`src/rtl/result_encoder.sv`:
```
// ASCII result formatter for the UART calculator: serialises one ALU result as
// decimal (double-dabble), hex, "ERR" or "E", then a line ending. `ENC_CRLF_EN selects CR LF vs LF.
module result_encoder #(
  parameter int DATA_W     = 32,
  parameter int DEC_DIGITS = 10
) (
  input  logic              clk,
  input  logic              rst,
  input  logic              start,
  input  logic [DATA_W-1:0] result,
  input  logic [3:0]        dtype,
  input  logic              err,
  output logic              busy,
  output logic [7:0]        tx_data,
  output logic              tx_valid,
  input  logic              tx_ready,
  output logic              enc_done
);
  localparam int BW = 4*DEC_DIGITS;
  localparam int NH = DATA_W/4;
  localparam int IW = $clog2(DEC_DIGITS);
  localparam int HW = $clog2(NH);
  localparam int CW = $clog2(DATA_W);

  typedef enum logic [2:0] {S_IDLE, S_LOAD, S_CONV, S_EMIT, S_EOL, S_DONE} state_t;
  typedef enum logic [1:0] {M_DEC, M_HEX, M_ERR, M_BAD} mode_t;

  state_t            state_q, state_d;
  mode_t             mode_q;
  logic              sgn_q, neg_q, lead_q;
  logic [DATA_W-1:0] res_q, mag_q;
  logic [BW-1:0]     bcd_q, bcd_adj;
  logic [CW-1:0]     cnt_q;
  logic [IW-1:0]     dig_q, first_nz, cur_dig;
  logic [3:0]        bcd_dig [DEC_DIGITS];
  logic [3:0]        hex_nib [NH];
  logic [3:0]        dnib, hnib;
  logic              xfer, emit_last, eol_last;
  logic [7:0]        eol_byte;

  always_comb begin
    for (int i = 0; i < DEC_DIGITS; i++) begin
      bcd_dig[i] = bcd_q[4*i +: 4];
      bcd_adj[4*i +: 4] = (bcd_q[4*i +: 4] >= 4'd5) ? bcd_q[4*i +: 4] + 4'd3 : bcd_q[4*i +: 4];
    end
    for (int i = 0; i < NH; i++) hex_nib[i] = res_q[4*i +: 4];
  end

  // Highest nonzero digit; an all-zero value yields index 0 so "0" is printed.
  always_comb begin
    first_nz = '0;
    for (int i = 0; i < DEC_DIGITS; i++)
      if (bcd_dig[i] != 4'd0) first_nz = IW'(i);
  end

  assign cur_dig = lead_q ? first_nz : dig_q;
  assign dnib    = bcd_dig[cur_dig];
  assign hnib    = hex_nib[dig_q[HW-1:0]];
  assign xfer    = tx_valid && tx_ready;

  always_comb begin
    case (mode_q)
      M_DEC:   emit_last = !neg_q && (cur_dig == '0);
      M_HEX,
      M_ERR:   emit_last = (dig_q == '0);
      default: emit_last = 1'b1;
    endcase
  end

`ifdef ENC_CRLF_EN
  logic eol_q;
  assign eol_last = eol_q;
  assign eol_byte = eol_q ? 8'h0A : 8'h0D;
  always_ff @(posedge clk or posedge rst) begin
    if (rst)                          eol_q <= 1'b0;
    else if (state_q == S_LOAD)       eol_q <= 1'b0;
    else if (state_q == S_EOL && xfer) eol_q <= 1'b1;
  end
`else
  assign eol_last = 1'b1;
  assign eol_byte = 8'h0A;
`endif

  always_ff @(posedge clk or posedge rst) begin
    if (rst) state_q <= S_IDLE;
    else     state_q <= state_d;
  end

  always_comb begin
    state_d = state_q;
    case (state_q)
      S_IDLE:  if (start) state_d = S_LOAD;
      S_LOAD:  state_d = (mode_q == M_DEC) ? S_CONV : S_EMIT;
      S_CONV:  if (cnt_q == CW'(DATA_W-1)) state_d = S_EMIT;
      S_EMIT:  if (xfer && emit_last) state_d = S_EOL;
      S_EOL:   if (xfer && eol_last) state_d = S_DONE;
      S_DONE:  state_d = S_IDLE;
      default: state_d = S_IDLE;
    endcase
  end

  always_comb begin
    busy     = (state_q != S_IDLE);
    tx_valid = (state_q == S_EMIT) || (state_q == S_EOL);
    enc_done = (state_q == S_DONE);
    tx_data  = 8'h00;
    if (state_q == S_EMIT) begin
      case (mode_q)
        M_DEC:   tx_data = neg_q ? 8'h2D : 8'h30 + {4'h0, dnib};
        M_HEX:   tx_data = (hnib < 4'd10) ? 8'h30 + {4'h0, hnib} : 8'h37 + {4'h0, hnib};
        M_ERR:   tx_data = (dig_q == IW'(2)) ? 8'h45 : 8'h52;
        default: tx_data = 8'h45;
      endcase
    end else if (state_q == S_EOL) begin
      tx_data = eol_byte;
    end
  end

  always_ff @(posedge clk or posedge rst) begin
    if (rst) begin
      mode_q <= M_DEC;
      sgn_q  <= 1'b0;
      neg_q  <= 1'b0;
      lead_q <= 1'b0;
      res_q  <= '0;
      mag_q  <= '0;
      bcd_q  <= '0;
      cnt_q  <= '0;
      dig_q  <= '0;
    end else begin
      case (state_q)
        S_IDLE: if (start) begin
          res_q <= result;
          sgn_q <= (dtype == 4'h2);
          if (err)                               mode_q <= M_ERR;
          else if (dtype == 4'h1 || dtype == 4'h2) mode_q <= M_DEC;
          else if (dtype == 4'h3)                mode_q <= M_HEX;
          else                                   mode_q <= M_BAD;
        end
        S_LOAD: begin
          neg_q  <= (mode_q == M_DEC) && sgn_q && res_q[DATA_W-1];
          mag_q  <= (sgn_q && res_q[DATA_W-1]) ? -res_q : res_q;
          bcd_q  <= '0;
          cnt_q  <= '0;
          lead_q <= 1'b1;
          case (mode_q)
            M_HEX:   dig_q <= IW'(NH-1);
            M_ERR:   dig_q <= IW'(2);
            default: dig_q <= IW'(DEC_DIGITS-1);
          endcase
        end
        S_CONV: begin
          {bcd_q, mag_q} <= {bcd_adj[BW-2:0], mag_q, 1'b0};
          cnt_q          <= cnt_q + 1'b1;
        end
        S_EMIT: if (xfer) begin
          if (mode_q != M_DEC) dig_q <= dig_q - 1'b1;
          else if (neg_q)      neg_q <= 1'b0;
          else begin
            lead_q <= 1'b0;
            dig_q  <= cur_dig - 1'b1;
          end
        end
        default: ;
      endcase
    end
  end
endmodule

```
`config.mk`:
```
export PLATFORM = asap7
export DESIGN_NAME = result_encoder
export DESIGN_NICKNAME = d
export VERILOG_FILES = /design/src/rtl/result_encoder.sv
export SDC_FILE = /design/constraint.sdc
export NUM_CORES = 1
export LEC_CHECK = 0
export BUFFER_PORTS_ARGS = -buffer_cell BUFx2_ASAP7_75t_R
export CAP_MARGIN = 10
export CORE_AREA = 1 1 20.1 20.3
export CORNER = WC
export DETAILED_ROUTE_END_ITERATION = 12
export DIE_AREA = 0 0 21.1 21.3
export MAX_ROUTING_LAYER = M5
export SETUP_SLACK_MARGIN = 10.0
export SLEW_MARGIN = 20
export SYNTH_ARGS = -nofsm -noshare
export SYNTH_HDL_FRONTEND = slang
export SYNTH_SLANG_ARGS = --single-unit
```
`constraint.sdc`:
```
# times in ps, capacitances in fF
create_clock -name clk -period 850 [get_ports clk]
set_input_delay 170 -clock clk [delete_from_list [all_inputs] [get_ports clk]]
set_output_delay 170 -clock clk [all_outputs]
set_load 1 [all_outputs]
```
[Word level (Yosys, flattened, before mapping)]
Index checks and enable logic that the tools add are counted.
Cells by class
  add/sub/neg operators: 17
  order comparisons: 13
  equality and inequality tests: 20
  muxes and demuxes: 58
  bitwise operators: 2
  reductions and logical operators: 32
Operators with widths (number)
  $mux W4: 26
  $pmux W40 S2: 1
  $pmux W32 S2: 1
  $ge A4 B3 Y1 const B: 10
  $add A4 B2 Y4 const B: 9
  $reduce_bool A4 Y1: 9
  $mux W32: 1
  $neg A32 Y32: 1
  $add A6 B4 Y7 const A: 3
  $pmux W7 S3: 1
  $bmux W4 S4: 1
  $pmux W4 S2: 2
  $mux W3: 5
  $pmux W3 S5: 1
  $mux W7: 2
  $ne A2 B2 Y1 const B: 7
  $bmux W4 S3: 1
  $eq A4 B2 Y1 const B: 3
  $pmux W5 S2: 1
  $logic_not A4 Y1: 2
  $mux W8: 1
  $reduce_and A4 Y1: 2
  $sub A4 B1 Y4 const B: 2
  $mux W1: 7
  28 further kinds: 43
Word-level totals
  register bits after elaboration: 121
  output and inout bits: 11
  word-level logic and storage cells: 152

[Longest topological paths before layout]
Gate-level depths: netlist of the first run.
  depth after elaboration: 19
  depth in mapped cells: 10
  mapped depth without buffers: 8

[Worst setup path before layout of the first run]
OpenSTA, ideal clock, no wires.
  path type: register -> output
  start: register bcd_q[21]
  end: output tx_data[2]
  arrival: 552.2 ps
  required time: 680.0 ps
  path slack: 127.8 ps
  cell stages (with the launch flop): 10
  cells stage by stage: DFFASRHQNx1 NAND2x1 OA21x2 OR5x1 OAI21x1 BUFx6f NAND2x1 OA211x2 OR3x1 AO31x2
Between the ends
  cells in the longest elaborated chain, start to end: 15
RTL lines
  from (decl): RTL line 32  | logic [BW-1:0] bcd_q, bcd_adj;
  from (signal assigned): RTL line 153  | {bcd_q, mag_q} <= {bcd_adj[BW-2:0], mag_q, 1'b0};
  $reduce_bool A4 Y1: RTL line 53  | if (bcd_dig[i] != 4'd0) first_nz = IW'(i);
  $mux W4 (5 in series): RTL line 53
  $mux W4: RTL line 56  | assign cur_dig = lead_q ? first_nz : dig_q;
  $not A4 Y5 (not written as such): RTL line 57  | assign dnib = bcd_dig[cur_dig];
  $bmux W4 S4 *: RTL line 57
  $mux W4 (not written as such) * (2 in series): RTL line 57
  $add A6 B4 Y7 *: RTL line 109  | M_DEC: tx_data = neg_q ? 8'h2D : 8'h30 + {4'h0, dnib};
  $mux W7 *: RTL line 109
  $pmux W7 S3 *: RTL line 108  | case (mode_q)
  $mux W8 *: RTL line 107  | if (state_q == S_EMIT) begin
  to (decl): RTL line 14  | output logic [7:0] tx_data,
Mark *: on every way between the ends. The rest lies on a longest branch, timed or not. The select of a mux whose other input is x is not followed.

[Final worst setup path of the first run]
  start: register bcd_q[21]
  end: output tx_data[0]
Between the ends
  cells in the longest elaborated chain, start to end: 15
RTL lines (RTL line)
  $reduce_bool A4 Y1: 53
  $mux W4 (5 in series): 53
  $mux W4: 56
  $not A4 Y5 (not written as such): 57
  $bmux W4 S4: 57
  $mux W4 (not written as such) (2 in series): 57
  $add A6 B4 Y7: 109
  $mux W7: 109
  $pmux W7 S3: 108
  $mux W8: 107
No other way between the ends. The select of a mux whose other input is x is not followed.

==> results.toml, run 1 <==
[place]
dp_hpwl_microns = 1830
pre_cts_slack_ps = 50.6
io_buffers = 50
placed_cells = 1163
place.gp.congestion = 0.602
placed_area_sq_um = 131

[pwr]
power_mw = 0.812
power_density_mw_per_mm2 = 5830
p_leak_nw = 1560
max-vdd-ir-drop_uv = 1870

[setup_path]
crit_fanout = 7
crit_arrival_ps = 685
setup.worst_path.start_class = "flip-flop"
crit_buf_inv = 4
critical_path.top_delay_family = "compound AO/OA/AOI/OAI gates"
cp-end-kind = "primary output"
crit_path_max_incr_delay_ps = 98
crit_required_ps = 680
slowest_stage = "DFFASRHQNx1"
cp_cell_sequence = "BUFx3 -> AND4x1 -> AND4x2 -> OA21x2 -> OAI21x1 -> BUFx6f -> BUFx12f -> AO211x2 -> OA211x2 -> OA31x2 -> OAI21x1 -> BUFx3"
critical_path_class = "reg -> out"

[synth]
synth.most_common_cell = "DFFASRHQNx1"
synth_flop_cell = "DFFASRHQNx1"
synth_top_area_cell = "DFFASRHQNx1"
syn_inst = 898
syn_area_sq_um = 122
async_flop_share_pct = 100
synthTopCellsByArea = "DFFASRHQNx1 37%, AO21x1 6.3%, NAND2x1 5.9%"
avgSynthCellArea_sq_um = 0.136
synth_top_area_share_pct = 37.5
synth.lib_cells_used.distinct = 44
ys_ff_latch = 121
ys_warn_count = 1
synth.cells.most_frequent = "121 x DFFASRHQNx1, 88 x AO21x1, 83 x NAND2x1, 73 x INVx1, 61 x OA21x2"
synth-seq-area-share_pct = 37.5

[cts]
path_clk_slew_ps = 23
cts_tree = "built"
htreeDepth = 4
root_buffer = "BUFx4"
cts_hold_buf = 0
clk_latency_ps = 128
cts_sinks = 121
clock_path_buffers = 2
cts_buffers = 17

[timing]
fmax_mhz = 1170
hold_viol = 0
whs_ps = 54.0
fin_crit_sh_pct = 101
fin_tns_setup_ps = -8.91
tightest_slew_ps = 244
period_needed_ps = 855
skew_ps = 8.45
maxSlewViolCount = 0
relSlewSlack_pct = 23.8
fin_ws_ps = -4.54
rsz0062_at_grt = "yes"
setup_viol = 2

[die]
die_w_microns = 21.1
core_area_sq_um = 365
ioPinCount = 52
die-height_microns = 21.3
dieArea_sq_um = 449
placementRows = 71
initial_core_util_pct = 33.5

[min_path]
hold_path.class = "in -> reg"

[drt]
routed-wl-m3_microns = 1310
wl_m4_microns = 169
drt-total-wl_microns = 2620
ant_nets = 0
m2Wirelength_microns = 1120
drtIter0Drc = 226
routed-via-count = 8852
vias_per_cell = 7.23
routedWlPerCell_microns = 2.14
detail_route.first_pass.iterations = 4
drc = 0

[cells_and_area]
num-nets-final = 1111
layout.cells.non_filler = 1224
drive_above_1_share_pct = 33.7
diodes = 0
nFillCells = 1816
area_delta_synth_final_pct = 13.8
fin_util_pct = 38.1
final_area_sq_um = 139

[global_route]
grt_pass1_vias = 8085
grt-ovfl-total = 0
grtUsageTotal_pct = 9.27
grt_pass1_wl_microns = 4180
grt_max_degree = 73

[run_status]
status = "finished, violations left"
violations = "negative setup slack"

[run]
max-cap-violations = 0
registers in the layout, summed over array words and instances (netlist names):
name and cells:
bcd_q 40, cnt_q 5, dig_q 4, lead_q 1, mag_q 32, mode_q 2
neg_q 1, res_q 32, sgn_q 1, state_q 3
worst paths after layout:
| check | startpoint | end | cells past startpoint | slack (ps) |
|---|---|---|---|---|
| hold reg to reg | mag_q[31] | bcd_q[0] | 1 | 84 |
| max in group asynchronous | rst | mag_q[28] | 3 | 540 |
| setup reg to reg | res_q[0] | mag_q[22] | 8 | 208 |
| setup / recovery | bcd_q[21] | tx_data[0] | 12 | -5 |
| hold / removal | err | mode_q[0] | 2 | 54 |
| min in group asynchronous | rst | mag_q[9] | 2 | 79 |
where the power goes:
part           total [mW]  internal [mW]  switching, mW
Sequential          0.235          0.181         0.0540
Combinational       0.438          0.222          0.215
Clock               0.139         0.0788         0.0599
Total               0.812          0.481          0.329
kinds of logic after synthesis:
| kind of cell | Yosys count | synth area share (%) |
|---|---|---|
| adder cells (fa/ha/maj) | 1 | 0.107 |
| XOR/XNOR | 39 | 5.13 |
| flip-flops | 121 | 37.5 |
| AND/OR/NAND/NOR | 272 | 20.3 |
| buffers and inverters | 153 | 8.08 |
| AO/OA/AOI/OAI | 310 | 28.9 |
| other | 2 | 0.0715 |
layout by cell type, fill, tap and decap left out, types with 6 or more instances in the layout:
| cell type | n |
|---|---|
| OA21x2 | 61 |
| NOR2x1 | 30 |
| BUFx3 | 9 |
| OR3x1 | 30 |
| AND3x1 | 43 |
| OAI21x1 | 22 |
| DFFASRHQNx1 | 121 |
| OR2x2 | 25 |
| AO22x1 | 8 |
| XNOR2x2 | 28 |
| NAND2x1 | 82 |
| AOI21x1 | 6 |
| AO221x1 | 6 |
| AND4x1 | 12 |
| BUFx10 | 18 |
| TIEHIx1 | 121 |
| INVx1 | 71 |
| OA211x2 | 45 |
| BUFx2 | 97 |
| OAI22x1 | 48 |
| AO32x1 | 14 |
| XOR2x2 | 9 |
| AND2x2 | 31 |
| AO21x1 | 88 |
cell type report:
class | instances | area (sq um) | share of cell area [%]
Clock inverter | 12 | 1.31 | 0.942
Clock buffer | 19 | 3.78 | 2.71
Tie cell | 122 | 5.34 | 3.83
Multi-Input combinational cell | 622 | 66.7 | 47.9
Tap cell | 142 | 4.14 | 2.97
Inverter | 73 | 3.25 | 2.33
Sequential cell | 121 | 45.9 | 32.9
Timing Repair Buffer | 113 | 8.94 | 6.42
repair_timing:
item / in CTS / in global routing
setup buffers: 17 / 12
cloned: 1 / 0
resized for setup: 6 / 10
pin swaps: 8 / 10
endpoints found under the setup margin: 4 / 5
routing by layer:
layer / up-vias / GRT usage, % / part of all wire, %
M1: 3368 / - / -
M2: 5083 / 17.1 / 43
M3: 372 / 14.4 / 50
M4: 29 / 2.16 / 6.5
M5: 0 / 0.986 / 1.0
M6: 0 / - / 0
M7: - / - / 0
Power figures use the tool's default switching activity.
==> inputs of run 2 (changes only) <==
Settings changed: SKIP_CTS_REPAIR_TIMING set to 1.
==> run 2 against run 1 <==
Effect of this change: the flow still finishes with violations (negative setup slack); worst setup slack worse by 23 ps; combinational power fell by 1%; sequential share of layout area increased by 0.33 points; via count down 0.21%; hold slack lost 0.15 ps; sequential power barely moved; flip-flop and latch count stayed put; global-route usage decreased by 0.10 points.
==> results.toml, run 2 (synthesis results as in run 1) <==
[run_status]
status = "finished, violations left"
violations = "negative setup slack"

[die]
ioPinCount = 52
die_w_microns = 21.1
placementRows = 71
core_area_sq_um = 365
initial_core_util_pct = 33.5
die-height_microns = 21.3
dieArea_sq_um = 449

[pwr]
clkPwrFrac_pct = 17.2
p_comb_share_pct = 53.7
pwr-share-seq_pct = 29.2
max-vdd-ir-drop_uv = 1890
swShare_pct = 40.6
p_leak_nw = 1520
power_density_mw_per_mm2 = 5840
power_mw = 0.806
switching_power_mw = 0.327
power.internal_mw = 0.477

[cts]
root_buffer = "BUFx4"
cts_buffers = 17
htreeDepth = 4
path_clk_slew_ps = 23
cts_sinks = 121
clk_latency_ps = 127
clock_path_buffers = 2
cts_tree = "built"

[drt]
routed-wl-m3_microns = 1300
wl_m4_microns = 196
drtIter0Drc = 232
routed-via-count = 8833
drc = 0
drt-total-wl_microns = 2600
routedWlPerCell_microns = 2.15
m2Wirelength_microns = 1080
detail_route.first_pass.iterations = 4
ant_nets = 0
vias_per_cell = 7.31

[global_route]
grt_pass1_vias = 7964
grt_pass1_wl_microns = 4130
grt-ovfl-total = 0
grtUsageTotal_pct = 9.17
grt_max_degree = 73

[setup_path]
setup.worst_path.start_class = "flip-flop"
crit_required_ps = 680
critical_path_class = "reg -> out"
crit_arrival_ps = 708
crit_path_max_incr_delay_ps = 107
cp_cell_sequence = "BUFx3 -> AND4x1 -> AND4x2 -> OA21x2 -> OAI21x1 -> BUFx6f -> BUFx12f -> AO211x2 -> OA211x2 -> OA31x2 -> OAI21x1 -> BUFx3"
crit_fanout = 7
slowest_stage = "DFFASRHQNx1"
cp-end-kind = "primary output"

[timing]
tightest_slew_ps = 246
relSlewSlack_pct = 23.2
maxSlewViolCount = 0
hold_viol = 0
rsz0062_at_grt = "yes"
fmax_mhz = 1140
setup_viol = 4
whs_ps = 53.9
period_needed_ps = 878
fin_tns_setup_ps = -88.6
skew_ps = 10.1
fin_crit_sh_pct = 103
fin_ws_ps = -27.8

[cells_and_area]
final-seq-area_sq_um = 45.9
fin_util_pct = 37.7
num-nets-final = 1096
largest_reg_flops = 40
final_area_sq_um = 138
largestRegisters = "bcd_q (40), mag_q (32), res_q (32)"
area_delta_synth_final_pct = 12.7
multi_input_area_sq_um = 66.6
layout.cells.non_filler = 1209
drive_above_1_share_pct = 32.4
largest_register = "bcd_q"
nFillCells = 1818
diodes = 0
final_cell_mix = "121 x DFFASRHQNx1, 121 x TIEHIx1, 88 x AO21x1"

[place]
placed_area_sq_um = 131
io_buffers = 50
place.gp.congestion = 0.602
dp_hpwl_microns = 1830
pre_cts_slack_ps = 50.6
placed_cells = 1163

[min_path]
hold_path.class = "in -> reg"

[run]
max-cap-violations = 0
## run 2: power by group through the flow
stage	sequential [mW]	clock (mW)	combinational [mW]
after floorplan	0.222	0	0.395
after global placement	0.237	0	0.423
after detailed placement	0.237	0	0.425
after CTS	0.235	0.140	0.427
after global routing	0.239	0.146	0.455
final	0.235	0.138	0.432
## run 2: final timing paths
check	startpoint	to	slack, ps	depth (start not counted)
min in group asynchronous	rst	mag_q[9]	82	2
min	err	mode_q[0]	54	2
max	bcd_q[20]	tx_data[0]	-28	12
max in group asynchronous	rst	mag_q[28]	542	3
max reg2reg	res_q[0]	mag_q[22]	213	8
min reg2reg	mag_q[31]	bcd_q[0]	85	1
## run 2: worst max-delay path: cells and delay by family (launching register included)
kind,cells,cell delay (ps)
AOI/OAI and AO/OA,6,221
buffers and inverters,4,136
and+or+nand+nor,2,116
DFF,1,107
## run 2: layer usage
layer	part of all wire [%]	GRT usage, %	vias up
M1	-	-	3338
M2	42	17.0	5049
M3	50	14.1	416
M4	7.5	2.15	30
M5	1.0	0.986	0
M6	0	-	0
M7	0	-	-
## run 2: layout make-up
class / count / share of cell area [%]
Clock inverter: 12 / 0.951
Inverter: 73 / 2.35
Timing Repair Buffer: 98 / 5.56
Sequential cell: 121 / 33.3
Clock buffer: 19 / 2.74
Tap cell: 142 / 3.00
Multi-Input combinational cell: 622 / 48.3
Tie cell: 122 / 3.87
==> inputs of run 3 (changes only) <==
Settings changed: ABC_AREA set to 1.
==> run 3 against run 2 <==
Effect of this change: the flow now finishes without violations; cell count grew 7.4%; hold slack gained 17 ps; synthesized area up 0.24%; worst setup slack better by 54 ps; die area unchanged; fmax up 6.5%.
==> results.toml, run 3 <==
[place]
placed_area_sq_um = 132
io_buffers = 50
placed_cells = 1200
dp_hpwl_microns = 1850
place.gp.congestion = 0.617

[drt]
detail_route.first_pass.iterations = 3
drtIter0Drc = 259
routedWlPerCell_microns = 1.99
routed-via-count = 8743
drt-total-wl_microns = 2580
drc = 0
ant_nets = 0
vias_per_cell = 6.73

[pwr]
switching_power_mw = 0.356
clkPwrFrac_pct = 17.3
max-vdd-ir-drop_uv = 2400
p_leak_nw = 1490
p_comb_share_pct = 56.1
pwr-share-seq_pct = 26.6
power.internal_mw = 0.473
power_mw = 0.830
swShare_pct = 42.8
power_density_mw_per_mm2 = 5770

[setup_path]
critical_path.top_delay_family = "compound AO/OA/AOI/OAI gates"
cp_cell_sequence = "NAND2x1 -> NOR2x2 -> BUFx3 -> OAI21x1 -> AOI21x1 -> OAI21x1 -> BUFx3 -> BUFx3 -> OAI21x1 -> AOI21x1 -> OAI21x1 -> NAND2x1 -> AOI21x1 -> BUFx3"
cp-end-kind = "primary output"
slowest_stage = "DFFASRHQNx1"
critical_path_class = "reg -> out"
crit_fanout = 5
crit_path_max_incr_delay_ps = 106
crit_arrival_ps = 654
crit_required_ps = 680
crit_buf_inv = 4
setup.worst_path.start_class = "flip-flop"

[synth]
synth_top_area_cell = "DFFASRHQNx1"
synth_compound_gate_area_share_pct = 28.4
synthAdderAreaFrac_pct = 0
synth.lib_cells_used.distinct = 37
synth_top_area_share_pct = 37.4
synth_flop_cell = "DFFASRHQNx1"
synth.most_common_cell = "INVx1"
yosys.area_share.simple_pct = 19.9
async_flop_share_pct = 100
synth-seq-area-share_pct = 37.4
syn_area_sq_um = 123
ys_ff_latch = 121
avgSynthCellArea_sq_um = 0.131
synth.cells.most_frequent = "134 x INVx1, 130 x AO21x1, 121 x DFFASRHQNx1, 91 x NOR2x1, 62 x NAND2x1"
synthTopCellsByArea = "DFFASRHQNx1 37%, AO21x1 9.3%, NOR2x1 6.5%"
ys_warn_count = 1
synth_comb_area_leader = "compound AO/OA/AOI/OAI gates"
synth-xor-area-share_pct = 5.11
syn_inst = 937

[timing]
whs_ps = 70.8
rsz0062_at_grt = "yes"
fin_tns_setup_ps = 0
maxSlewViolCount = 0
fin_crit_sh_pct = 96.9
setup_viol = 0
relSlewSlack_pct = 26.3
fmax_mhz = 1210
hold_viol = 0
tightest_slew_ps = 236
skew_ps = 10.5
period_needed_ps = 824

[global_route]
grt_pass1_wl_microns = 4020
grtUsageTotal_pct = 8.97
grt-ovfl-total = 0
grt_pass1_vias = 7749
grt_max_degree = 77

[cts]
htreeDepth = 4
root_buffer = "BUFx4"
path_clk_slew_ps = 23
cts_tree = "built"
clk_latency_ps = 127
clock_path_buffers = 2
cts_sinks = 121
cts_buffers = 17

[cells_and_area]
diodes = 0
largest_reg_flops = 40
area_delta_synth_final_pct = 17.3
largest_register = "bcd_q"
drive_above_1_share_pct = 24.9
num-nets-final = 1186
nFillCells = 1758
largestRegisters = "bcd_q (40), mag_q (32), res_q (32)"
multi_input_area_sq_um = 65.9
final-seq-area_sq_um = 45.9
final_area_sq_um = 144
layout.cells.non_filler = 1299
final_cell_mix = "130 x INVx1, 130 x AO21x1, 121 x DFFASRHQNx1, 121 x TIEHIx1, 106 x BUFx2"

[die]
dieArea_sq_um = 449
die_w_microns = 21.1
ioPinCount = 52
initial_core_util_pct = 33.6
die-height_microns = 21.3
core_area_sq_um = 365
placementRows = 71

[run_status]
status = "completed"

[min_path]
hold_path.class = "in -> reg"

[run]
max-cap-violations = 0
run 3: metrics by stage:
stage	util [%]	setup slack, ps
floorplan	-	107
global placement	36.1	97.3
detailed placement	36.2	91.9
CTS	37.6	-45.5
global route	39.4	-6.23
finish	39.4	25.9
run 3: routing by layer:
metal | vias to the layer above | routed length [microns] | global-route usage [%]
M6 | 0 | 0 | -
M4 | 41 | 178 | 2.01
M2 | 4920 | 1070 | 16.5
M1 | 3412 | - | -
M3 | 370 | 1280 | 13.8
M7 | - | 0 | -
M5 | 0 | 47 | 1.34
run 3: power by group through the flow:
| stage | clock network (mW) | registers, mW | logic [mW] |
|---|---|---|---|
| after floorplan | 0 | 0.214 | 0.394 |
| after global placement | 0 | 0.223 | 0.430 |
| after detailed placement | 0 | 0.223 | 0.435 |
| after CTS | 0.146 | 0.221 | 0.436 |
| after global routing | 0.152 | 0.225 | 0.490 |
| final | 0.144 | 0.221 | 0.465 |
run 3: worst reg2reg max path: cells and delay by family (launching register included):
family | cells | stage delay (ps)
AOI/OAI and AO/OA | 4 | 176
buffers and inverters | 2 | 176
DFF | 1 | 114
and+or+nand+nor | 2 | 132
run 3: path summary, 6_finish.rpt:
path | start | slack (ps) | endpoint | cells past startpoint
setup / recovery | bcd_q[23] | 26 | tx_data[0] | 14
hold / removal | result[2] | 71 | res_q[2] | 2
setup reg to reg | state_q[1] | 237 | state_q[2] | 8
hold reg to reg | mag_q[0] | 88 | mag_q[0] | 1
max in group asynchronous | rst | 566 | res_q[20] | 4
min in group asynchronous | rst | 88 | bcd_q[22] | 2
run 3: cell families after synthesis:
logic type      count (synthesis)
xor+xnor                       39
other cells                     2
compound gates                318
flops                         121
simple gates                  253
buf+inv                       204
run 3: area by class of cell:
cell class              instances  share of cell area, %
clock buffers                  23                   3.04
repair buffers                132                   7.81
tie cells                     122                   3.71
inverters                     139                   4.36
clock inverters                 8                  0.507
well taps                     142                   2.88
multi-input cells             612                   45.8
flip-flops and latches        121                   31.9
